This run uses the IHP SG13G2 PDK with a modified .lib file. The gates' delay, capacitance and power values were changed, so the results differ from those of the original IHP SG13G2. The other PDK files (.lef, .gds, wire RC) are unchanged.

### src/rtl/mult_bist_pkg.sv
`default_nettype none
// ============================================================================
//  Module      : mult_bist_pkg
//  Description : Shared types and constants for the multiplier BIST sequencer.
//                - FSM state encoding.
//                - Galois LFSR feedback mask and a one-step helper.
//                - Corner-vector selector encoding.
//  Revision    : 1.0 - initial release
// ============================================================================
package mult_bist_pkg;

   // Sequencer states
   typedef enum logic [2:0] {
      ST_IDLE  = 3'd0,
      ST_LOAD  = 3'd1,
      ST_CALC  = 3'd2,
      ST_CHECK = 3'd3,
      ST_DONE  = 3'd4
   } bist_state_t;

   // x^64 + x^63 + x^61 + x^60 + 1, right-shifting Galois form.
   // The mask is fixed whatever the operand width.
   localparam logic [63:0] c_lfsr_mask = 64'hD800_0000_0000_0000;

   // Number of fixed corner vectors replayed before the random ones
   localparam int c_num_corners = 4;

   // Corner vector selected by the low two bits of the vector counter
   typedef enum logic [1:0] {
      CORNER_ZERO_ZERO = 2'd0,   // (0, 0)
      CORNER_MAX_MAX   = 2'd1,   // (max, max)
      CORNER_MAX_ONE   = 2'd2,   // (max, 1)
      CORNER_ONE_MAX   = 2'd3    // (1, max)
   } corner_sel_t;

   // One step of the right-shifting Galois LFSR
   function automatic logic [63:0] lfsr64_next(input logic [63:0] s);
      lfsr64_next = s[0] ? ((s >> 1) ^ c_lfsr_mask) : (s >> 1);
   endfunction

endpackage : mult_bist_pkg
`default_nettype wire

### src/rtl/mult_bist_lfsr64.sv
`default_nettype none
// ============================================================================
//  Module      : mult_bist_lfsr64
//  Description : 64-bit right-shifting Galois LFSR operand generator.
//                A zero seed would lock the register up, so it is replaced
//                by 1.
//  Ports       : clk      - clock
//                i_reload - synchronous load of the seed (highest priority)
//                i_step   - advance one LFSR step
//                o_state  - current 64-bit LFSR state
//  Revision    : 1.0 - initial release
// ============================================================================
module mult_bist_lfsr64
   import mult_bist_pkg::*;
#(
   parameter logic [63:0] SEED = 64'h0000_0000_0000_0001
) (
   input  logic        clk,
   input  logic        i_reload,
   input  logic        i_step,
   output logic [63:0] o_state
);

   localparam logic [63:0] c_seed = (SEED == 64'd0) ? 64'd1 : SEED;

   logic [63:0] r_state;

   always_ff @(posedge clk) begin
      if (i_reload) begin
         r_state <= c_seed;
      end else if (i_step) begin
         r_state <= lfsr64_next(r_state);
      end
   end

   assign o_state = r_state;

endmodule : mult_bist_lfsr64
`default_nettype wire

### src/rtl/mult_bist_ctrl.sv
`default_nettype none
// ============================================================================
//  Module      : mult_bist_ctrl
//  Description : BIST sequencer for a combinational multiplier.
//                Replays four corner vectors, then LFSR-generated vectors.
//                Each product is checked against a sequential shift-add
//                golden multiplier. The block reports pass/fail, a saturating
//                error count and the first failing vector.
//  Ports       : clk          - clock
//                rst          - synchronous active-high reset
//                i_start      - run request, sampled in IDLE and DONE only
//                o_dut_a/b    - registered operands to the multiplier
//                i_dut_prod   - product returned by the multiplier
//                o_busy       - run in progress (LOAD/CALC/CHECK)
//                o_done       - run finished
//                o_pass       - no mismatches, valid while o_done
//                o_err_count  - saturating mismatch count
//                o_fail_a/b   - operands of the first mismatch
//                o_fail_prod  - multiplier product of the first mismatch
//  Revision    : 1.0 - initial release
// ============================================================================
module mult_bist_ctrl
   import mult_bist_pkg::*;
#(
   parameter int          WIDTH       = 8,
   parameter int          NUM_VECTORS = 10000,
   parameter logic [63:0] SEED_A      = 64'h0123_4567_89AB_CDEF,
   parameter logic [63:0] SEED_B      = 64'hFEDC_BA98_7654_3210,
   parameter int          ERR_W       = 16
) (
   input  logic                 clk,
   input  logic                 rst,
   input  logic                 i_start,
   output logic [WIDTH-1:0]     o_dut_a,
   output logic [WIDTH-1:0]     o_dut_b,
   input  logic [2*WIDTH-1:0]   i_dut_prod,
   output logic                 o_busy,
   output logic                 o_done,
   output logic                 o_pass,
   output logic [ERR_W-1:0]     o_err_count,
   output logic [WIDTH-1:0]     o_fail_a,
   output logic [WIDTH-1:0]     o_fail_b,
   output logic [2*WIDTH-1:0]   o_fail_prod
);

   localparam int c_pw    = 2 * WIDTH;
   localparam int c_cnt_w = $clog2(NUM_VECTORS + 1);
   localparam int c_bit_w = $clog2(WIDTH + 1);

   localparam logic [c_cnt_w-1:0] c_last_vec   = c_cnt_w'(NUM_VECTORS - 1);
   localparam logic [c_cnt_w-1:0] c_corner_end = c_cnt_w'(c_num_corners);
   localparam logic [c_bit_w-1:0] c_last_bit   = c_bit_w'(WIDTH - 1);
   localparam logic [WIDTH-1:0]   c_max        = {WIDTH{1'b1}};
   localparam logic [WIDTH-1:0]   c_one        = WIDTH'(1);

   // ------------------------------------------------------------------------
   // State
   // ------------------------------------------------------------------------
   bist_state_t          r_state;
   bist_state_t          w_next_state;

   logic [c_cnt_w-1:0]   r_vec_cnt;
   logic [c_bit_w-1:0]   r_bit_cnt;
   logic [c_pw-1:0]      r_acc;
   logic [c_pw-1:0]      r_mcand;
   logic [WIDTH-1:0]     r_mplier;
   logic [WIDTH-1:0]     r_dut_a;
   logic [WIDTH-1:0]     r_dut_b;
   logic [ERR_W-1:0]     r_err_cnt;
   logic                 r_first_fail;
   logic [WIDTH-1:0]     r_fail_a;
   logic [WIDTH-1:0]     r_fail_b;
   logic [c_pw-1:0]      r_fail_prod;

   logic [63:0]          w_lfsr_a;
   logic [63:0]          w_lfsr_b;
   logic                 w_lfsr_step;
   logic                 w_is_corner;
   corner_sel_t          w_corner_sel;
   logic [WIDTH-1:0]     w_load_a;
   logic [WIDTH-1:0]     w_load_b;
   logic                 w_run_start;
   logic                 w_mismatch;

   // ------------------------------------------------------------------------
   // Operand generators. Reset is the only reseed: a restart from DONE
   // continues the pseudo-random sequence.
   // ------------------------------------------------------------------------
   assign w_is_corner  = (r_vec_cnt < c_corner_end);
   assign w_lfsr_step  = (r_state == ST_LOAD) && !w_is_corner;
   assign w_corner_sel = corner_sel_t'(r_vec_cnt[1:0]);

   mult_bist_lfsr64 #(
      .SEED     (SEED_A)
   ) u_lfsr_a (
      .clk      (clk),
      .i_reload (rst),
      .i_step   (w_lfsr_step),
      .o_state  (w_lfsr_a)
   );

   mult_bist_lfsr64 #(
      .SEED     (SEED_B)
   ) u_lfsr_b (
      .clk      (clk),
      .i_reload (rst),
      .i_step   (w_lfsr_step),
      .o_state  (w_lfsr_b)
   );

   // Upper LFSR bits beyond the operand width are intentionally dropped
   generate
      if (WIDTH < 64) begin : g_unused_lfsr_hi
         logic w_unused_lfsr_hi;
         assign w_unused_lfsr_hi = ^{w_lfsr_a[63:WIDTH], w_lfsr_b[63:WIDTH]};
      end
   endgenerate

   // Operand selection for the vector about to be loaded
   always_comb begin
      w_load_a = w_lfsr_a[WIDTH-1:0];
      w_load_b = w_lfsr_b[WIDTH-1:0];
      if (w_is_corner) begin
         case (w_corner_sel)
            CORNER_ZERO_ZERO: begin w_load_a = '0;    w_load_b = '0;    end
            CORNER_MAX_MAX:   begin w_load_a = c_max; w_load_b = c_max; end
            CORNER_MAX_ONE:   begin w_load_a = c_max; w_load_b = c_one; end
            CORNER_ONE_MAX:   begin w_load_a = c_one; w_load_b = c_max; end
            default:          begin w_load_a = '0;    w_load_b = '0;    end
         endcase
      end
   end

   assign w_run_start = ((r_state == ST_IDLE) || (r_state == ST_DONE)) && i_start;
   assign w_mismatch  = (i_dut_prod != r_acc);

   // ------------------------------------------------------------------------
   // FSM: state register
   // ------------------------------------------------------------------------
   always_ff @(posedge clk) begin
      if (rst) begin
         r_state <= ST_IDLE;
      end else begin
         r_state <= w_next_state;
      end
   end

   // ------------------------------------------------------------------------
   // FSM: next state
   // ------------------------------------------------------------------------
   always_comb begin
      w_next_state = r_state;
      case (r_state)
         ST_IDLE:  if (i_start) w_next_state = ST_LOAD;
         ST_LOAD:  w_next_state = ST_CALC;
         // One multiplier bit per CALC cycle, WIDTH cycles in total
         ST_CALC:  if (r_bit_cnt == c_last_bit) w_next_state = ST_CHECK;
         ST_CHECK: w_next_state = (r_vec_cnt == c_last_vec) ? ST_DONE : ST_LOAD;
         ST_DONE:  if (i_start) w_next_state = ST_LOAD;
         default:  w_next_state = ST_IDLE;
      endcase
   end

   // ------------------------------------------------------------------------
   // FSM: outputs
   // ------------------------------------------------------------------------
   always_comb begin
      o_busy = 1'b0;
      o_done = 1'b0;
      case (r_state)
         ST_LOAD, ST_CALC, ST_CHECK: o_busy = 1'b1;
         ST_DONE:                    o_done = 1'b1;
         default:                    ;
      endcase
      o_pass = o_done && (r_err_cnt == '0);
   end

   // ------------------------------------------------------------------------
   // Golden shift-add datapath, operand registers and result capture
   // ------------------------------------------------------------------------
   always_ff @(posedge clk) begin
      if (rst) begin
         r_vec_cnt    <= '0;
         r_bit_cnt    <= '0;
         r_acc        <= '0;
         r_mcand      <= '0;
         r_mplier     <= '0;
         r_dut_a      <= '0;
         r_dut_b      <= '0;
         r_err_cnt    <= '0;
         r_first_fail <= 1'b0;
         r_fail_a     <= '0;
         r_fail_b     <= '0;
         r_fail_prod  <= '0;
      end else begin
         if (w_run_start) begin
            r_vec_cnt    <= '0;
            r_err_cnt    <= '0;
            r_first_fail <= 1'b0;
            r_fail_a     <= '0;
            r_fail_b     <= '0;
            r_fail_prod  <= '0;
         end

         case (r_state)
            ST_LOAD: begin
               r_dut_a   <= w_load_a;
               r_dut_b   <= w_load_b;
               r_acc     <= '0;
               r_mcand   <= {{WIDTH{1'b0}}, w_load_a};
               r_mplier  <= w_load_b;
               r_bit_cnt <= '0;
            end
            ST_CALC: begin
               if (r_mplier[0]) begin
                  r_acc <= r_acc + r_mcand;
               end
               r_mcand   <= r_mcand << 1;
               r_mplier  <= r_mplier >> 1;
               r_bit_cnt <= r_bit_cnt + c_bit_w'(1);
            end
            ST_CHECK: begin
               if (w_mismatch) begin
                  // Saturate rather than wrap so a long run never reads clean
                  if (r_err_cnt != {ERR_W{1'b1}}) begin
                     r_err_cnt <= r_err_cnt + ERR_W'(1);
                  end
                  if (!r_first_fail) begin
                     r_first_fail <= 1'b1;
                     r_fail_a     <= r_dut_a;
                     r_fail_b     <= r_dut_b;
                     r_fail_prod  <= i_dut_prod;
                  end
               end
               r_vec_cnt <= r_vec_cnt + c_cnt_w'(1);
            end
            default: ;
         endcase
      end
   end

   assign o_dut_a     = r_dut_a;
   assign o_dut_b     = r_dut_b;
   assign o_err_count = r_err_cnt;
   assign o_fail_a    = r_fail_a;
   assign o_fail_b    = r_fail_b;
   assign o_fail_prod = r_fail_prod;

endmodule : mult_bist_ctrl
`default_nettype wire

### config.mk
export PLATFORM = ihp-sg13g2
export DESIGN_NAME = mult_bist_ctrl
export DESIGN_NICKNAME = d
export VERILOG_FILES = /design/src/rtl/mult_bist_pkg.sv /design/src/rtl/mult_bist_lfsr64.sv /design/src/rtl/mult_bist_ctrl.sv
export SDC_FILE = /design/constraint.sdc
export NUM_CORES = 1
export LEC_CHECK = 0
export BUFFER_PORTS_ARGS = -buffer_cell sg13g2_buf_1
export CELL_PAD_IN_SITES_DETAIL_PLACEMENT = 2
export CELL_PAD_IN_SITES_GLOBAL_PLACEMENT = 2
export CORE_AREA = 25 25 262 265
export CTS_CLUSTER_DIAMETER = 150
export CTS_CLUSTER_SIZE = 6
export DETAILED_ROUTE_END_ITERATION = 10
export DIE_AREA = 0 0 287 290
export LIB_FILES = /design/modified/sg13g2_stdcell_typ_1p20V_25C.lib
export PLACE_DENSITY_LB_ADDON = 0.25
export SYNTH_ARGS = -nofsm -noshare
export SYNTH_HDL_FRONTEND = slang
export SYNTH_HIERARCHICAL = 1
export SYNTH_SLANG_ARGS = --single-unit
### constraint.sdc
create_clock -name clk -period 2.39 [get_ports clk]
set_input_delay 0.1195 -clock clk [delete_from_list [all_inputs] [get_ports clk]]
set_output_delay 0.1195 -clock clk [all_outputs]
set_load 0.1 [all_outputs]
### ihp-sg13g2_excerpts/config.mk
# Excerpt of ihp-sg13g2/config.mk
# A value set with ?= is a default, which the design's own settings replace.
export DONT_USE_CELLS += \
sg13g2_lgcp_1 \
sg13g2_sighold \
sg13g2_slgcp_1 \
sg13g2_dfrbp_2
export IO_PLACER_V ?= Metal2
export IO_PLACER_H ?= Metal3
export MIN_ROUTING_LAYER    ?= Metal2
export MAX_ROUTING_LAYER    ?= Metal5
### ihp-sg13g2_excerpts/tech.lef
# Excerpt of ihp-sg13g2/lef/sg13g2_tech.lef
LAYER Metal2
  TYPE ROUTING ;
  DIRECTION VERTICAL ;
  PITCH 0.48 ;
  WIDTH 0.20 ;
END Metal2
LAYER Metal3
  TYPE ROUTING ;
  DIRECTION HORIZONTAL ;
  PITCH 0.42 ;
  WIDTH 0.20 ;
END Metal3
LAYER Metal4
  TYPE ROUTING ;
  DIRECTION VERTICAL ;
  PITCH 0.48 ;
  WIDTH 0.20 ;
END Metal4
LAYER Metal5
  TYPE ROUTING ;
  DIRECTION HORIZONTAL ;
  PITCH 0.42 ;
  WIDTH 0.20 ;
END Metal5
# Excerpt of ihp-sg13g2/lef/sg13g2_stdcell.lef
SITE CoreSite
  CLASS CORE ;
  SIZE 0.48 BY 3.78 ;
END CoreSite
### ihp-sg13g2_excerpts/setRC.tcl
# Excerpt of ihp-sg13g2/setRC.tcl
# Resistance in kohm and capacitance in pF, per um of wire. Final timing uses extracted values instead.
set_layer_rc -layer Metal2 -resistance 2.53519E-03 -capacitance 1.69121E-04
set_layer_rc -layer Metal3 -resistance 1.54329E-03 -capacitance 1.82832E-04
set_layer_rc -layer Metal4 -resistance 6.31424E-04 -capacitance 1.66454E-04
set_layer_rc -layer Metal5 -resistance 6.84051E-04 -capacitance 8.57431E-05
set_wire_rc -signal -resistance 2.07259E-03 -capacitance 1.73072E-04
set_wire_rc -clock -resistance 2.48603E-03 -capacitance 1.44812E-04
### ihp-sg13g2_excerpts/modified/cells.lib
/* modified .lib (not the original values) */
/* An excerpt, not the whole library; the values are the modified ones that the flow read. Cells:
   for some kinds of gate, the type with the most instances after synthesis of run 1. It also covers
   part of the worst setup path after synthesis of run 1. Some of that path's arcs have their delay
   table, with only the index points near the path's slews and loads. Where several tables fit an
   arc's edges, the slowest sets its delay; tables that set no delay on this path are left out.
   Further tables are examples, with their first few index points only. Other cells, attributes and
   tables are omitted. */
/* /design/modified/sg13g2_stdcell_typ_1p20V_25C.lib (modified) */
library (sg13g2_stdcell_typ_1p20V_25C) {
  delay_model : table_lookup;
  capacitive_load_unit (1,pf);
  leakage_power_unit : "1pW";
  time_unit : "1ns";
  voltage_unit : "1V";
  nom_voltage : 1.2;
  power_lut_template (POWER_7x7ds1) {
    variable_1 : input_transition_time;
    variable_2 : total_output_net_capacitance;
  }
  lu_table_template (TIMING_DELAY_7x7ds1) {
    variable_1 : input_net_transition;
    variable_2 : total_output_net_capacitance;
  }
  power_lut_template (passive_POWER_7x1ds1) {
    variable_1 : input_transition_time;
  }
  cell (sg13g2_a21o_1) {
    area : 12.7008;
    pin (X) {
      direction : "output";
      function : "((A1*A2)+B1)";
      timing () {
        related_pin : "A2";
        timing_sense : positive_unate;
        timing_type : combinational;
        when : "!B1";
        cell_fall (TIMING_DELAY_7x7ds1) {
          index_1 ("0.0186, 0.0966, 0.174");
          index_2 ("0.001, 0.0234");
          values ( \
            "0.0643539, 0.105621", \
            "0.0843546, 0.126043", \
            "0.0982739, 0.140843" \
          );
        }
      }
    }
    pin (A1) {
      direction : "input";
      capacitance : 0.00315239;
      rise_capacitance : 0.00314358;
      fall_capacitance : 0.00316122;
    }
    pin (A2) {
      direction : "input";
      capacitance : 0.00325651;
      rise_capacitance : 0.00330761;
      fall_capacitance : 0.0032054;
    }
    pin (B1) {
      direction : "input";
      capacitance : 0.00305269;
      rise_capacitance : 0.00312731;
      fall_capacitance : 0.00297808;
    }
  }
  cell (sg13g2_a21oi_1) {
    area : 9.072;
    cell_leakage_power : 96.1607;
    pin (Y) {
      direction : "output";
      function : "!((A1*A2)+B1)";
      internal_power () {
        related_pin : "B1";
        rise_power (POWER_7x7ds1) {
          index_1 ("0.0186, 0.0966, 0.174");
          index_2 ("0.001, 0.0234, 0.039");
          values ( \
            "0.00255754, 0.00306783, 0.00302076", \
            "0.00248975, 0.00278401, 0.00283879", \
            "0.00266538, 0.00269671, 0.00276457" \
          );
        }
      }
    }
    pin (A1) {
      direction : "input";
      capacitance : 0.00349615;
      rise_capacitance : 0.00346367;
      fall_capacitance : 0.00352863;
    }
    pin (A2) {
      direction : "input";
      capacitance : 0.00353741;
      rise_capacitance : 0.00359115;
      fall_capacitance : 0.00348367;
    }
    pin (B1) {
      direction : "input";
      capacitance : 0.00333882;
      rise_capacitance : 0.00342061;
      fall_capacitance : 0.00325704;
    }
  }
  cell (sg13g2_and2_1) {
    area : 9.072;
    cell_leakage_power : 115.592;
    pin (X) {
      direction : "output";
      function : "(A*B)";
    }
    pin (A) {
      direction : "input";
      capacitance : 0.0031782;
      rise_capacitance : 0.00318046;
      fall_capacitance : 0.00317593;
    }
    pin (B) {
      direction : "input";
      capacitance : 0.00317015;
      rise_capacitance : 0.00323687;
      fall_capacitance : 0.00310343;
    }
  }
  cell (sg13g2_and4_2) {
    area : 16.3296;
    pin (X) {
      direction : "output";
      function : "(A*B*C*D)";
      timing () {
        related_pin : "A";
        timing_sense : positive_unate;
        timing_type : combinational;
        cell_rise (TIMING_DELAY_7x7ds1) {
          index_1 ("0.0186, 0.0966");
          index_2 ("0.001, 0.0468, 0.078");
          values ( \
            "0.102434, 0.174079, 0.208087", \
            "0.125443, 0.197245, 0.231471" \
          );
        }
      }
    }
    pin (A) {
      direction : "input";
      capacitance : 0.00296709;
      rise_capacitance : 0.00295619;
      fall_capacitance : 0.002978;
    }
    pin (B) {
      direction : "input";
      capacitance : 0.00311572;
      rise_capacitance : 0.00316465;
      fall_capacitance : 0.00306681;
    }
    pin (C) {
      direction : "input";
      capacitance : 0.00311299;
      rise_capacitance : 0.00317349;
      fall_capacitance : 0.00305249;
    }
    pin (D) {
      direction : "input";
      capacitance : 0.00312138;
      rise_capacitance : 0.00319364;
      fall_capacitance : 0.00304911;
    }
  }
  cell (sg13g2_buf_1) {
    area : 7.2576;
    cell_leakage_power : 76.1187;
    pin (X) {
      direction : "output";
      function : "A";
    }
    pin (A) {
      direction : "input";
      capacitance : 0.00233129;
      rise_capacitance : 0.00236151;
      fall_capacitance : 0.00230107;
    }
  }
  cell (sg13g2_buf_8) {
    area : 23.5872;
    pin (X) {
      direction : "output";
      function : "A";
      timing () {
        related_pin : "A";
        timing_sense : positive_unate;
        timing_type : combinational;
        cell_fall (TIMING_DELAY_7x7ds1) {
          index_1 ("0.0186, 0.0966");
          index_2 ("0.001, 0.1872");
          values ( \
            "0.0687145, 0.140157", \
            "0.109216, 0.181977" \
          );
        }
      }
    }
    pin (A) {
      direction : "input";
      capacitance : 0.00882275;
      rise_capacitance : 0.00897012;
      fall_capacitance : 0.0086754;
    }
  }
  cell (sg13g2_dfrbpq_1) {
    area : 48.9888;
    cell_leakage_power : 245.048;
    pin (Q) {
      direction : "output";
      function : "IQ";
      timing () {
        related_pin : "CLK";
        timing_sense : non_unate;
        timing_type : rising_edge;
        cell_rise (TIMING_DELAY_7x7ds1) {
          index_1 ("0.0186, 0.0966");
          index_2 ("0.0648, 0.108, 0.18");
          values ( \
            "0.380518, 0.515601, 0.740671", \
            "0.42335, 0.558522, 0.783735" \
          );
        }
      }
    }
    pin (CLK) {
      direction : "input";
      capacitance : 0.00304665;
      rise_capacitance : 0.00326629;
      fall_capacitance : 0.0027904;
      internal_power () {
        rise_power (passive_POWER_7x1ds1) {
          index_1 ("0.0186, 0.0966, 0.174");
          values ( \
            "0.0130352, 0.0125794, 0.0126105" \
          );
        }
      }
    }
    pin (D) {
      direction : "input";
      capacitance : 0.00156158;
      rise_capacitance : 0.00155048;
      fall_capacitance : 0.00157269;
    }
    pin (RESET_B) {
      direction : "input";
      capacitance : 0.00559533;
      rise_capacitance : 0.00560625;
      fall_capacitance : 0.00558622;
    }
    ff (IQ,IQN) {
      clear : "RESET_B'";
      clocked_on : "CLK";
      next_state : "D";
    }
  }
  cell (sg13g2_inv_1) {
    area : 5.4432;
    cell_leakage_power : 50.4026;
    pin (Y) {
      direction : "output";
      function : "!(A)";
      timing () {
        related_pin : "A";
        timing_sense : negative_unate;
        timing_type : combinational;
        cell_rise (TIMING_DELAY_7x7ds1) {
          index_1 ("0.0186, 0.0966, 0.174");
          index_2 ("0.001, 0.0234");
          values ( \
            "0.0172743, 0.0713134", \
            "0.0334601, 0.106998", \
            "0.0415458, 0.135265" \
          );
        }
      }
    }
    pin (A) {
      direction : "input";
      capacitance : 0.00275275;
      rise_capacitance : 0.00280243;
      fall_capacitance : 0.00270308;
    }
  }
  cell (sg13g2_mux2_1) {
    area : 18.144;
    cell_leakage_power : 152.73;
    pin (X) {
      direction : "output";
      function : "(!S*A0)+(S*A1)";
      timing () {
        related_pin : "A0";
        timing_sense : positive_unate;
        timing_type : combinational;
        cell_rise (TIMING_DELAY_7x7ds1) {
          index_1 ("0.0186, 0.0966");
          index_2 ("0.001, 0.0234, 0.039");
          values ( \
            "0.0544337, 0.103091, 0.133675", \
            "0.0789026, 0.127789, 0.15844" \
          );
        }
      }
    }
    pin (A0) {
      direction : "input";
      capacitance : 0.00322544;
      rise_capacitance : 0.00327469;
      fall_capacitance : 0.00317617;
    }
    pin (A1) {
      direction : "input";
      capacitance : 0.00334615;
      rise_capacitance : 0.0033952;
      fall_capacitance : 0.00329709;
    }
    pin (S) {
      direction : "input";
      capacitance : 0.00585836;
      rise_capacitance : 0.00591204;
      fall_capacitance : 0.00580467;
    }
  }
  cell (sg13g2_nand2_1) {
    area : 7.2576;
    cell_leakage_power : 58.4968;
    pin (Y) {
      direction : "output";
      function : "!(A*B)";
      internal_power () {
        related_pin : "B";
        rise_power (POWER_7x7ds1) {
          index_1 ("0.0186, 0.0966, 0.174");
          index_2 ("0.001, 0.0234");
          values ( \
            "0.00214833, 0.00231082", \
            "0.00198032, 0.00216089", \
            "0.00210844, 0.00209298" \
          );
        }
      }
    }
    pin (A) {
      direction : "input";
      capacitance : 0.00346312;
      rise_capacitance : 0.00351317;
      fall_capacitance : 0.00341306;
    }
    pin (B) {
      direction : "input";
      capacitance : 0.00357374;
      rise_capacitance : 0.00371524;
      fall_capacitance : 0.00343224;
    }
  }
  cell (sg13g2_nand4_1) {
    area : 10.8864;
    pin (Y) {
      direction : "output";
      function : "!(A*B*C*D)";
      timing () {
        related_pin : "C";
        timing_sense : negative_unate;
        timing_type : combinational;
        cell_fall (TIMING_DELAY_7x7ds1) {
          index_1 ("0.0186, 0.0966, 0.174");
          index_2 ("0.001, 0.0234");
          values ( \
            "0.0815654, 0.264827", \
            "0.107985, 0.295715", \
            "0.126446, 0.322565" \
          );
        }
      }
    }
    pin (A) {
      direction : "input";
      capacitance : 0.00344524;
      rise_capacitance : 0.00348296;
      fall_capacitance : 0.0034075;
    }
    pin (B) {
      direction : "input";
      capacitance : 0.00361241;
      rise_capacitance : 0.00372838;
      fall_capacitance : 0.00349643;
    }
    pin (C) {
      direction : "input";
      capacitance : 0.00363488;
      rise_capacitance : 0.0037661;
      fall_capacitance : 0.00350366;
    }
    pin (D) {
      direction : "input";
      capacitance : 0.00359921;
      rise_capacitance : 0.00374552;
      fall_capacitance : 0.0034529;
    }
  }
  cell (sg13g2_nor2_1) {
    area : 7.2576;
    cell_leakage_power : 38.1448;
    pin (Y) {
      direction : "output";
      function : "!(A+B)";
    }
    pin (A) {
      direction : "input";
      capacitance : 0.00334475;
      rise_capacitance : 0.0033134;
      fall_capacitance : 0.0033761;
    }
    pin (B) {
      direction : "input";
      capacitance : 0.00321097;
      rise_capacitance : 0.00329205;
      fall_capacitance : 0.00312987;
    }
  }
  cell (sg13g2_nor2_2) {
    area : 10.8864;
    pin (Y) {
      direction : "output";
      function : "!(A+B)";
      timing () {
        related_pin : "B";
        timing_sense : negative_unate;
        timing_type : combinational;
        cell_rise (TIMING_DELAY_7x7ds1) {
          index_1 ("0.174, 0.3294, 0.6408");
          index_2 ("0.001, 0.0234");
          values ( \
            "0.0509597, 0.132523", \
            "0.0629698, 0.168098", \
            "0.0787381, 0.218546" \
          );
        }
      }
    }
    pin (A) {
      direction : "input";
      capacitance : 0.00638365;
      rise_capacitance : 0.00633336;
      fall_capacitance : 0.00643394;
    }
    pin (B) {
      direction : "input";
      capacitance : 0.00616475;
      rise_capacitance : 0.00632623;
      fall_capacitance : 0.00600326;
    }
  }
  cell (sg13g2_o21ai_1) {
    area : 9.072;
    cell_leakage_power : 64.5864;
    pin (Y) {
      direction : "output";
      function : "!((A1+A2)*B1)";
      timing () {
        related_pin : "A1";
        timing_sense : negative_unate;
        timing_type : combinational;
        cell_rise (TIMING_DELAY_7x7ds1) {
          index_1 ("0.0186, 0.0966, 0.174");
          index_2 ("0.001, 0.0234");
          values ( \
            "0.0454522, 0.152066", \
            "0.0648368, 0.174102", \
            "0.0774411, 0.19296" \
          );
        }
      }
    }
    pin (A1) {
      direction : "input";
      capacitance : 0.00337155;
      rise_capacitance : 0.00346418;
      fall_capacitance : 0.00327892;
    }
    pin (A2) {
      direction : "input";
      capacitance : 0.0033406;
      rise_capacitance : 0.00352754;
      fall_capacitance : 0.00315366;
    }
    pin (B1) {
      direction : "input";
      capacitance : 0.00320963;
      rise_capacitance : 0.00329962;
      fall_capacitance : 0.00311964;
    }
  }
  cell (sg13g2_or2_1) {
    area : 9.072;
    cell_leakage_power : 90.767;
    pin (X) {
      direction : "output";
      function : "(A+B)";
      timing () {
        related_pin : "A";
        timing_sense : positive_unate;
        timing_type : combinational;
        cell_rise (TIMING_DELAY_7x7ds1) {
          index_1 ("0.0186, 0.0966, 0.174");
          index_2 ("0.001, 0.0234, 0.039");
          values ( \
            "0.049039, 0.106437, 0.144223", \
            "0.0813714, 0.139224, 0.177057", \
            "0.102222, 0.160832, 0.198629" \
          );
        }
      }
    }
    pin (A) {
      direction : "input";
      capacitance : 0.00303656;
      rise_capacitance : 0.00302494;
      fall_capacitance : 0.00304817;
    }
    pin (B) {
      direction : "input";
      capacitance : 0.00282546;
      rise_capacitance : 0.00288922;
      fall_capacitance : 0.00276168;
    }
  }
  cell (sg13g2_tiehi) {
    area : 7.2576;
    cell_leakage_power : 34.259;
    pin (L_HI) {
      direction : "output";
      function : "1";
    }
  }
  cell (sg13g2_xor2_1) {
    area : 14.5152;
    cell_leakage_power : 123.827;
    pin (X) {
      direction : "output";
      function : "(A^B)";
      timing () {
        related_pin : "A";
        timing_sense : non_unate;
        timing_type : combinational;
        cell_rise (TIMING_DELAY_7x7ds1) {
          index_1 ("0.0186, 0.0966, 0.174");
          index_2 ("0.001, 0.0234");
          values ( \
            "0.0657733, 0.213547", \
            "0.0978204, 0.250619", \
            "0.117432, 0.281826" \
          );
        }
      }
    }
    pin (A) {
      direction : "input";
      capacitance : 0.00620489;
      rise_capacitance : 0.00627874;
      fall_capacitance : 0.00613103;
    }
    pin (B) {
      direction : "input";
      capacitance : 0.00554646;
      rise_capacitance : 0.00563411;
      fall_capacitance : 0.00545881;
    }
  }
}
# results with the modified .lib
* The excerpt's cells in the synthesized netlist of run 1
Instances and area:
- dfrbpq_1 | count 254, area 12443.2 µm²
- a21oi_1 | count 174, area 1578.5 µm²
- nand2_1 | count 165, area 1197.5 µm²
- buf_1 | count 75, area 544.3 µm²
- nor2_1 | count 75, area 544.3 µm²
- o21ai_1 | count 51, area 462.7 µm²
- or2_1 | count 46, area 417.3 µm²
- mux2_1 | count 34, area 616.9 µm²
- xor2_1 | count 27, area 391.9 µm²
- inv_1 | count 18, area 98.0 µm²
- buf_8 | count 14, area 330.2 µm²
- nand4_1 | count 10, area 108.9 µm²
- and2_1 | count 10, area 90.7 µm²
- a21o_1 | count 8, area 101.6 µm²
- tiehi | count 3, area 21.8 µm²
- nor2_2 | count 2, area 21.8 µm²
- and4_2 | count 1, area 16.3 µm²
- types not in the excerpt (20) | count 349, area 3826.9 µm²
- total | count 1316, area 22812.8 µm²

* Cell delays on the worst setup path before layout of run 1
OpenSTA, ideal clock, no wires.
Start of the path: path kind register -> register, launch clock arrival 0.0000 ns
Arc by arc:
- dfrbpq_1 | arc CLK->Q, edges rise->rise, input transition 0.0000 ns, load 0.1090 pF, arc delay 0.5084 ns
- buf_8 | arc A->X, edges rise->rise, input transition 0.5042 ns, load 0.0228 pF, arc delay 0.2086 ns
- and4_2 | arc A->X, edges rise->rise, input transition 0.0500 ns, load 0.0146 pF, arc delay 0.1330 ns
- nand4_1 | arc C->Y, edges rise->fall, input transition 0.0550 ns, load 0.0156 pF, arc delay 0.2149 ns
- nor2_2 | arc B->Y, edges fall->rise, input transition 0.2891 ns, load 0.0142 pF, arc delay 0.1181 ns
- nand4_1 | arc D->Y, edges rise->fall, input transition 0.0997 ns, load 0.0155 pF, arc delay 0.2337 ns
- nor2_2 | arc B->Y, edges fall->rise, input transition 0.2868 ns, load 0.0145 pF, arc delay 0.1192 ns
- nand4_1 | arc D->Y, edges rise->fall, input transition 0.1006 ns, load 0.0064 pF, arc delay 0.1580 ns
- nor2b_2 | arc B_N->Y, edges fall->fall, input transition 0.1899 ns, load 0.0156 pF, arc delay 0.1271 ns
- buf_8 | arc A->X, edges fall->fall, input transition 0.0379 ns, load 0.0341 pF, arc delay 0.0915 ns
- a21o_1 | arc A2->X, edges fall->fall, input transition 0.0315 ns, load 0.0034 pF, arc delay 0.0721 ns
- a221oi_1 | arc B1->Y, edges fall->rise, input transition 0.0192 ns, load 0.0016 pF, arc delay 0.0644 ns
At the end point: data arrival time 2.0490 ns, data required time 2.2449 ns, setup slack 0.1959 ns

# results with the modified .lib
==> results.cfg, run 1 <==
[outcome]
status = completed

[route]
drcViolationCount = 0
vias_per_cell = 5.54
drtIter0Drc = 371
wl_metal2_um = 27200
vias = 9640
top_layer = Metal4
wirelength_um = 46400
wl_metal4_um = 372
wl_metal3_um = 18800
wl_per_cell_um = 26.6
ant_nets = 0
drtPass1Iterations = 4

[worst_setup_path]
crit_path_max_fanout = 8
worstPathArrival_ps = 2350
slowest_stage = dfrbpq_1
cp-end-kind = register
crit_path_max_incr_delay_ps = 300
cp.required_ps = 2600
worstSetupStartpointType = register
worstSetupPathType = reg -> reg
crit_chain = and4_2 > nand4_1 > nor2_2 > nand4_1 > nor2_2 > nand4_1 > nand2b_1 > buf_1 > nor2_1 > nor3_1
rr_worst_depth = 10
path_common_cell = nand4_1

[global_routing]
grt_overflow_total = 0
antenna_found_initial = 0
grt_pass1_vias = 10662
track_usage_pct = 7.34
grt_pass1_wl_um = 74200
grt_max_degree = 9

[clock_network]
cts_root_buf = buf_8
clock_latency_ps = 360
clock_sinks = 254
clockBufferDepth = 3
cts_tree = done
clk_pin_slew_worst_paths_ps = 30
cts_resized = 0
cts_setup_buffers = 0
numCtsBuffers = 52
h-tree-depth = 3

[pwr]
p_leak_uw = 1.14
pwr_density_cell_nw_per_um2 = 465
peakVddDrop_uv = 16800

[timing]
slew_viol_final = 0
period_share_pct = 89.4
whs_ps = 41.0
finalSetupTns_ps = 0
tightest_slew_ps = 530
rsz0062_at_grt = no
finalSetupViolCount = 0
finalHoldViolations = 0
drv_fanout = 0
slew-limit-headroom_pct = 78.8
final.min_clock_period_ps = 2140
finalClockSkew_ps = 9.74
fmax_mhz = 468

[floorplanning]
core_area_um2 = 56200
start_util_pct = 40.6
ios = 86
die_x_um = 287
row_count = 63
dieHeight_um = 290
die-area_um2 = 83200
n_tap_cell = 0

[logic_synthesis]
yosysSeqAreaShare_pct = 54.5
synth_area_leader_cell = dfrbpq_1
synth.top_cell.area_share_pct = 54.5
synthTopCellsByCount = 254 x dfrbpq_1, 174 x a21oi_1, 165 x nand2_1, 122 x nand2b_1, 81 x nand3_1
yosys_warnings = 5
yosysMostFrequentCell = dfrbpq_1
synth_area_um2 = 22800
synth_area_leaders = dfrbpq_1 55%, a21oi_1 6.9%, nand2_1 5.2%
synth_ff_type = dfrbpq_1
synthCells = 1316
yosysUniqueCellTypes = 37
avgSynthCellArea_um2 = 17.3
ys_ff_latch = 254

[place]
place_hpwl_um = 34300
io_buffers = 85
gp_congestion = 0.559

[min_path]
worstHoldPathType = in -> reg
worstHoldPathCells = 3

[final_layout]
n_antenna_cell = 0
fin_nets = 1756
area_delta_synth_final_pct = 20.2
drive_above_1_share_pct = 4.14

[flow_run]
max_cap_violations = 0
==> report_power, final <==
group	switching [uW]	internal (uW)
clock	1500	4250
sequential	9.72	6630
combinational	264	95.3
==> registers in the layout (all words and copies together) (netlist names), 14 cells and up <==
signal / count
o_err_count: 16
o_fail_prod: 16
r_acc: 16
r_mcand: 16
r_vec_cnt: 14
u_lfsr_a/o_state: 64
u_lfsr_b/o_state: 64
==> routing by layer <==
metal | track usage, % | vias up
Metal4 | 0.122 | 0
Metal3 | 10.7 | 48
Metal2 | 19.4 | 4343
Metal5 | 0 | -
Metal1 | - | 5249
==> path summary, 6_finish.rpt <==
check	to	start	slack, ps
worst max-delay path	o_err_count[6]	o_err_count[0]	250
worst min-delay path	r_state[2]	i_start	40
worst max register to register	o_err_count[6]	o_err_count[0]	250
worst min register to register	o_fail_a[6]	o_fail_a[6]	310
==> logic make-up (layout without fill, tap and decap cells) <==
logic type	after synthesis	after routing	share of synthesized area (%)
and+or+nand+nor	574	574	21.6
AOI/OAI and AO/OA	276	276	11.5
DFF	254	254	54.5
buffers and inverters	131	305	6.78
xor gates and xnor gates	44	44	2.80
muxes	34	34	2.70
other	3	254	0.0954
==> what timing repair did <==
item / 4_1_cts / 5_1_grt
endpoints found under the hold margin: 16 / 0
setup endpoints to repair: 0 / 1
hold buffers: 16 / 0
==> per-stage QoR <==
step	total power (uW)	worst slack (ps)	util (%)	std cells	area, um^2
after floorplan	6930	196	-	1567	24600
after global placement	7020	410	44.0	1667	24800
after detailed placement	7030	296	44.0	1667	24800
after CTS	12800	259	48.8	1741	27400
after global routing	13000	6.98	48.8	1741	27400
final	12800	252	48.8	1741	27400
==> area by class of cell <==
| class | instances | area (um^2) |
|---|---|---|
| Clock buffer | 57 | 2390 |
| Clock inverter | 1 | 10.9 |
| Fill cell | 3510 | 28800 |
| Inverter | 19 | 105 |
| Multi-Input combinational cell | 928 | 8800 |
| Sequential cell | 254 | 12400 |
| Tie cell | 254 | 1840 |
| Timing Repair Buffer | 228 | 1830 |
==> critical path, delay by kind of cell, from the launching register on <==
kind | cells | cell delay (ps)
buffers and inverters | 1 | 190
and+or+nand+nor | 9 | 1490
DFF | 1 | 300
==> cells in the final DEF (no fill, tap or decap), drive strengths merged, types with 4 or more instances in the layout <==
cell type	n
buf	269
inv	20
a22oi	40
and2	10
mux2	34
nand3	81
xor2	27
a21oi	174
and4	4
or4	4
xnor2	17
nor2	77
dfrbpq	254
nor3	20
a21o	8
tiehi	254
dlygate4sd3	16
nand2b	122
nor4	13
nand3b	7
o21ai	51
nand4	10
nor2b	7
nand2	167
or2	46
Note: power is estimated with default switching activity, not from simulation.
==> inputs of run 2 (changes only) <==
==> constraint.sdc (replaced) <==
create_clock -name clk -period 2.4 [get_ports clk]
set_input_delay 0.48 -clock clk [delete_from_list [all_inputs] [get_ports clk]]
set_output_delay 0.48 -clock clk [all_outputs]
set_load 0.1 [all_outputs]
# results with the modified .lib
==> run 2 against run 1 <==
Count of clock-buffer cells in the layout unchanged. Final cell count shrank 0.29%. Clock power about the same. Routed wire length hardly changed. Register-to-register slack better by 140 ps. Non-clock buffer count decreased by 5. Via count up 0.96%. Total power fell by 0.56%. Die area unchanged.
==> results.cfg, run 2 (synthesis results as in run 1) <==
[final_layout]
seqCellArea_um2 = 12400
drive_above_1_share_pct = 4.44
layout_common_cells = 254 x dfrbpq_1, 254 x tiehi, 212 x buf_1
postLayoutCellArea_um2 = 27300
fillers = 3609
multi_input_area_um2 = 8800
area_delta_synth_final_pct = 19.6
fin_nets = 1751
n_antenna_cell = 0

[min_path]
worstHoldPathType = reg -> reg
worstHoldPathCells = 2

[route]
drtPass1Iterations = 4
ant_nets = 0
wirelength_um = 46400
drtIter0Drc = 440
vias = 9733
vias_per_cell = 5.61
drcViolationCount = 0
wl_per_cell_um = 26.7

[worst_setup_path]
worstSetupPathType = reg -> reg
cp-end-kind = register
endpoint = o_err_count[6]
cp-startpoint = o_err_count[1]
r2r_start = o_err_count[1]
worstSetupStartpointType = register
cp.required_ps = 2620
rrSetupSlack_ps = 390
rr_worst_depth = 11
worstPathArrival_ps = 2230
reg2reg_to = o_err_count[6]
crit_path_max_fanout = 7

[timing]
finalSetupTns_ps = 0
finalHoldViolations = 0
rsz0062_at_grt = no
drv_fanout = 0
finalSetupViolCount = 0
fmax_mhz = 498
slew-limit-headroom_pct = 78.6
final.min_clock_period_ps = 2010
finalClockSkew_ps = 12.4
tightest_slew_ps = 538
period_share_pct = 83.7
whs_ps = 307
slew_viol_final = 0

[floorplanning]
die-area_um2 = 83200
row_count = 63
die_x_um = 287
start_util_pct = 40.6
ios = 86
n_tap_cell = 0
core_area_um2 = 56200
dieHeight_um = 290

[place]
placed_cell_area_um2 = 24900
place_hpwl_um = 35000
io_buffers = 85
gp_congestion = 0.552

[global_routing]
track_usage_pct = 7.33
grt_overflow_total = 0
grt_pass1_vias = 10787
grt_max_degree = 9
grt_pass1_wl_um = 73500
antenna_found_initial = 0

[clock_network]
cts_hold_buf = 0
cts_setup_buffers = 0
h-tree-depth = 3
cts_root_buf = buf_8
clock_sinks = 254
cts_tree = done
clockBufferDepth = 3
cts_resized = 0
clk_pin_slew_worst_paths_ps = 30
clock_latency_ps = 360
numCtsBuffers = 52

[pwr]
peakVddDrop_uv = 6780
pwr_density_cell_nw_per_um2 = 465
p_leak_uw = 1.13

[flow_run]
max_cap_violations = 0

[outcome]
status = completed
## run 2: cell types whose count changed in the layout (fill, tap and decap cells not counted)
cell / change
dlygate4sd3_1: -16
buf_1: +6
buf_2: +2
buf_8: +2
buf_4: +1
## run 2: worst max-delay path, cell delays in order, from the launching register on
cell and delay [ps]:
dfrbpq_1 270, and4_2 180, nand4_1 200, nor2_2 130, nand4_1 280, nor2_2 130
nand4_1 180, nor2b_2 140, buf_1 180, a21oi_1 80, nor2_1 40, nor3_1 60
## run 2: power breakdown
group / switching, uW / internal (uW)
registers: 9.22 / 6600
logic: 260 / 81.7
clock network: 1490 / 4230
total: 1760 / 10900
## run 2: worst min path at each step
stage | end | from | slack, ps
floorplan | u_lfsr_a/o_state[58] | u_lfsr_a/o_state[59] | 290
global placement | o_fail_prod[15] | o_fail_prod[15] | 290
detailed placement | o_fail_a[0] | o_fail_a[0] | 300
CTS | o_fail_prod[0] | i_dut_prod[0] | 290
global route | o_fail_prod[5] | i_dut_prod[5] | 280
finish | o_fail_a[0] | o_fail_a[0] | 310
## run 2: through the flow
| step | total power, uW | setup slack, ps | cells | util, % |
|---|---|---|---|---|
| 2_1_floorplan | 6900 | 206 | 1567 | - |
| 3_3_place_gp | 6990 | 319 | 1678 | 44.2 |
| 3_5_place_dp | 7000 | 256 | 1678 | 44.2 |
| 4_1_cts | 12700 | 367 | 1736 | 48.5 |
| 5_1_grt | 13000 | 208 | 1736 | 48.5 |
| 6_report | 12700 | 390 | 1736 | 48.5 |
## run 2: cell type report
cell class / count / area share, %
inverters: 19 / 0.386
multi-input cells: 928 / 32.3
clock buffers: 57 / 8.76
clock inverters: 1 / 0.0399
flip-flops and latches: 254 / 45.6
tie cells: 254 / 6.76
repair buffers: 223 / 6.19
## run 2: metal layers
metal   global-route usage, %  wire, um
Metal4                 0.0357       554
Metal5                      0         0
Metal2                   19.2     26900
Metal3                   10.9     18900
==> inputs of run 3 (changes only) <==
==> constraint.sdc (replaced) <==
create_clock -name clk -period 2 [get_ports clk]
set_input_delay 0.4 -clock clk [delete_from_list [all_inputs] [get_ports clk]]
set_output_delay 0.4 -clock clk [all_outputs]
set_load 0.1 [all_outputs]
# results with the modified .lib
==> run 3 against run 2 <==
Total power is 20% higher. Worst setup slack worse by 210 ps. Die area is the same. Count of clock-buffer cells in the layout up 4. Sequential share of layout area fell by 0.24 points. First-iteration DRC count is 9.1% lower. Register-to-register slack worse by 180 ps. Core utilization increased by 0.31 points. Cell area increased by 0.64%. Non-clock buffer count is the same. Sequential cell count stayed put. Largest cell class unchanged. Highest routed layer unchanged.
==> results.cfg, run 3 (synthesis results as in run 1) <==
[global_routing]
grt_pass1_wl_um = 73400
grt_max_degree = 9
antenna_found_initial = 0
grt_pass1_vias = 10912
grt_overflow_total = 0
track_usage_pct = 7.26

[clock_network]
clock_sinks = 254
clock_latency_ps = 370
numCtsBuffers = 52
cts_setup_buffers = 0
cts_resized = 0
clk_pin_slew_worst_paths_ps = 30
clockBufferDepth = 3
cts_root_buf = buf_8
cts_tree = done
h-tree-depth = 3
cts_hold_buf = 0

[floorplanning]
row_count = 63
core_area_um2 = 56200
ios = 86
die_x_um = 287
die-area_um2 = 83200
start_util_pct = 40.6
dieHeight_um = 290
n_tap_cell = 0

[worst_setup_path]
cp.required_ps = 1600
worstPathArrival_ps = 1420
crit_path_max_incr_delay_ps = 400
slowest_stage = buf_1
crit_path_max_fanout = 8
rr_worst_depth = 10
path_common_cell = buf_1
cp-end-kind = primary output
crit_chain = buf_1 > nor2_1 > and2_1 > buf_1
worstSetupStartpointType = register
worstSetupPathType = reg -> out

[final_layout]
drive_above_1_share_pct = 6.61
layout_common_cells = 254 x tiehi, 246 x dfrbpq_1, 186 x buf_1
fin_nets = 1751
layout_commonest_cell = tiehi
area_delta_synth_final_pct = 20.3
fin_util_pct = 48.8
n_antenna_cell = 0

[pwr]
total_power_uw = 15200
p_leak_uw = 1.13
peakVddDrop_uv = 11300
pwr_density_cell_nw_per_um2 = 555

[place]
place_hpwl_um = 34900
io_buffers = 85
gp_congestion = 0.560

[route]
drtIter0Drc = 400
drtPass1Iterations = 4
ant_nets = 0
wirelength_um = 45900
vias = 9771
vias_per_cell = 5.62
drcViolationCount = 0
wl_per_cell_um = 26.4

[timing]
finalHoldViolations = 0
slew-limit-headroom_pct = 79.3
tightest_slew_ps = 519
finalClockSkew_ps = 15.3
rsz0062_at_grt = no
final.min_clock_period_ps = 1820
finalSetupViolCount = 0
fmax_mhz = 551
drv_fanout = 0
period_share_pct = 90.8
slew_viol_final = 0
finalSetupTns_ps = 0

[min_path]
worstHoldPathType = in -> reg
worstHoldPathCells = 3

[outcome]
status = completed

[flow_run]
max_cap_violations = 0
==> run 3: cell count changes in the layout (fill, tap and decap cells not counted), sizes merged <==
| cell | change |
|---|---|
| buf | +4 |
==> run 3: stage by stage <==
step | hold slack [ps] | instance area (um^2) | setup WS, ps | cells
floorplan | 287 | 24700 | 7.30 | 1567
global placement | 296 | 25000 | 177 | 1678
detailed placement | 298 | 25000 | 143 | 1678
CTS | 205 | 27500 | 134 | 1740
global route | 204 | 27500 | 15.9 | 1740
finish | 240 | 27500 | 185 | 1740
==> run 3: area by class of cell <==
| cell class | count | area (um^2) |
|---|---|---|
| Clock inverter | 1 | 10.9 |
| Tie cell | 254 | 1840 |
| Sequential cell | 254 | 12500 |
| Multi-Input combinational cell | 928 | 8800 |
| Timing Repair Buffer | 223 | 1820 |
| Inverter | 19 | 105 |
| Fill cell | 3553 | 28800 |
| Clock buffer | 61 | 2420 |
==> run 3: where the power goes <==
part	switching, uW	internal [uW]	total [uW]
clock network	1780	5110	6890
registers	10.8	7930	7940
logic	314	106	420
total	2100	13100	15200
==> run 3: final timing paths <==
path	startpoint	endpoint	slack (ps)
worst max register to register	o_err_count[1]	o_err_count[12]	210
worst min-delay path	i_dut_prod[11]	o_fail_prod[11]	240
worst max-delay path	r_state[0]	o_done	180
worst min register to register	u_lfsr_a/o_state[59]	u_lfsr_a/o_state[58]	310
==> run 3: per-layer routing <==
layer	routed length, um	track usage [%]	up-vias
Metal1	-	-	5236
Metal2	26500	18.8	4489
Metal3	19100	10.9	46
Metal4	245	0.0561	0
Metal5	0	0	-
==> run 3: worst max-delay path: cells and delay by family, from the launching register on <==
family | cells | cell delay, ps
buffers and inverters | 2 | 570
AND/OR/NAND/NOR | 2 | 300
flip-flops | 1 | 200
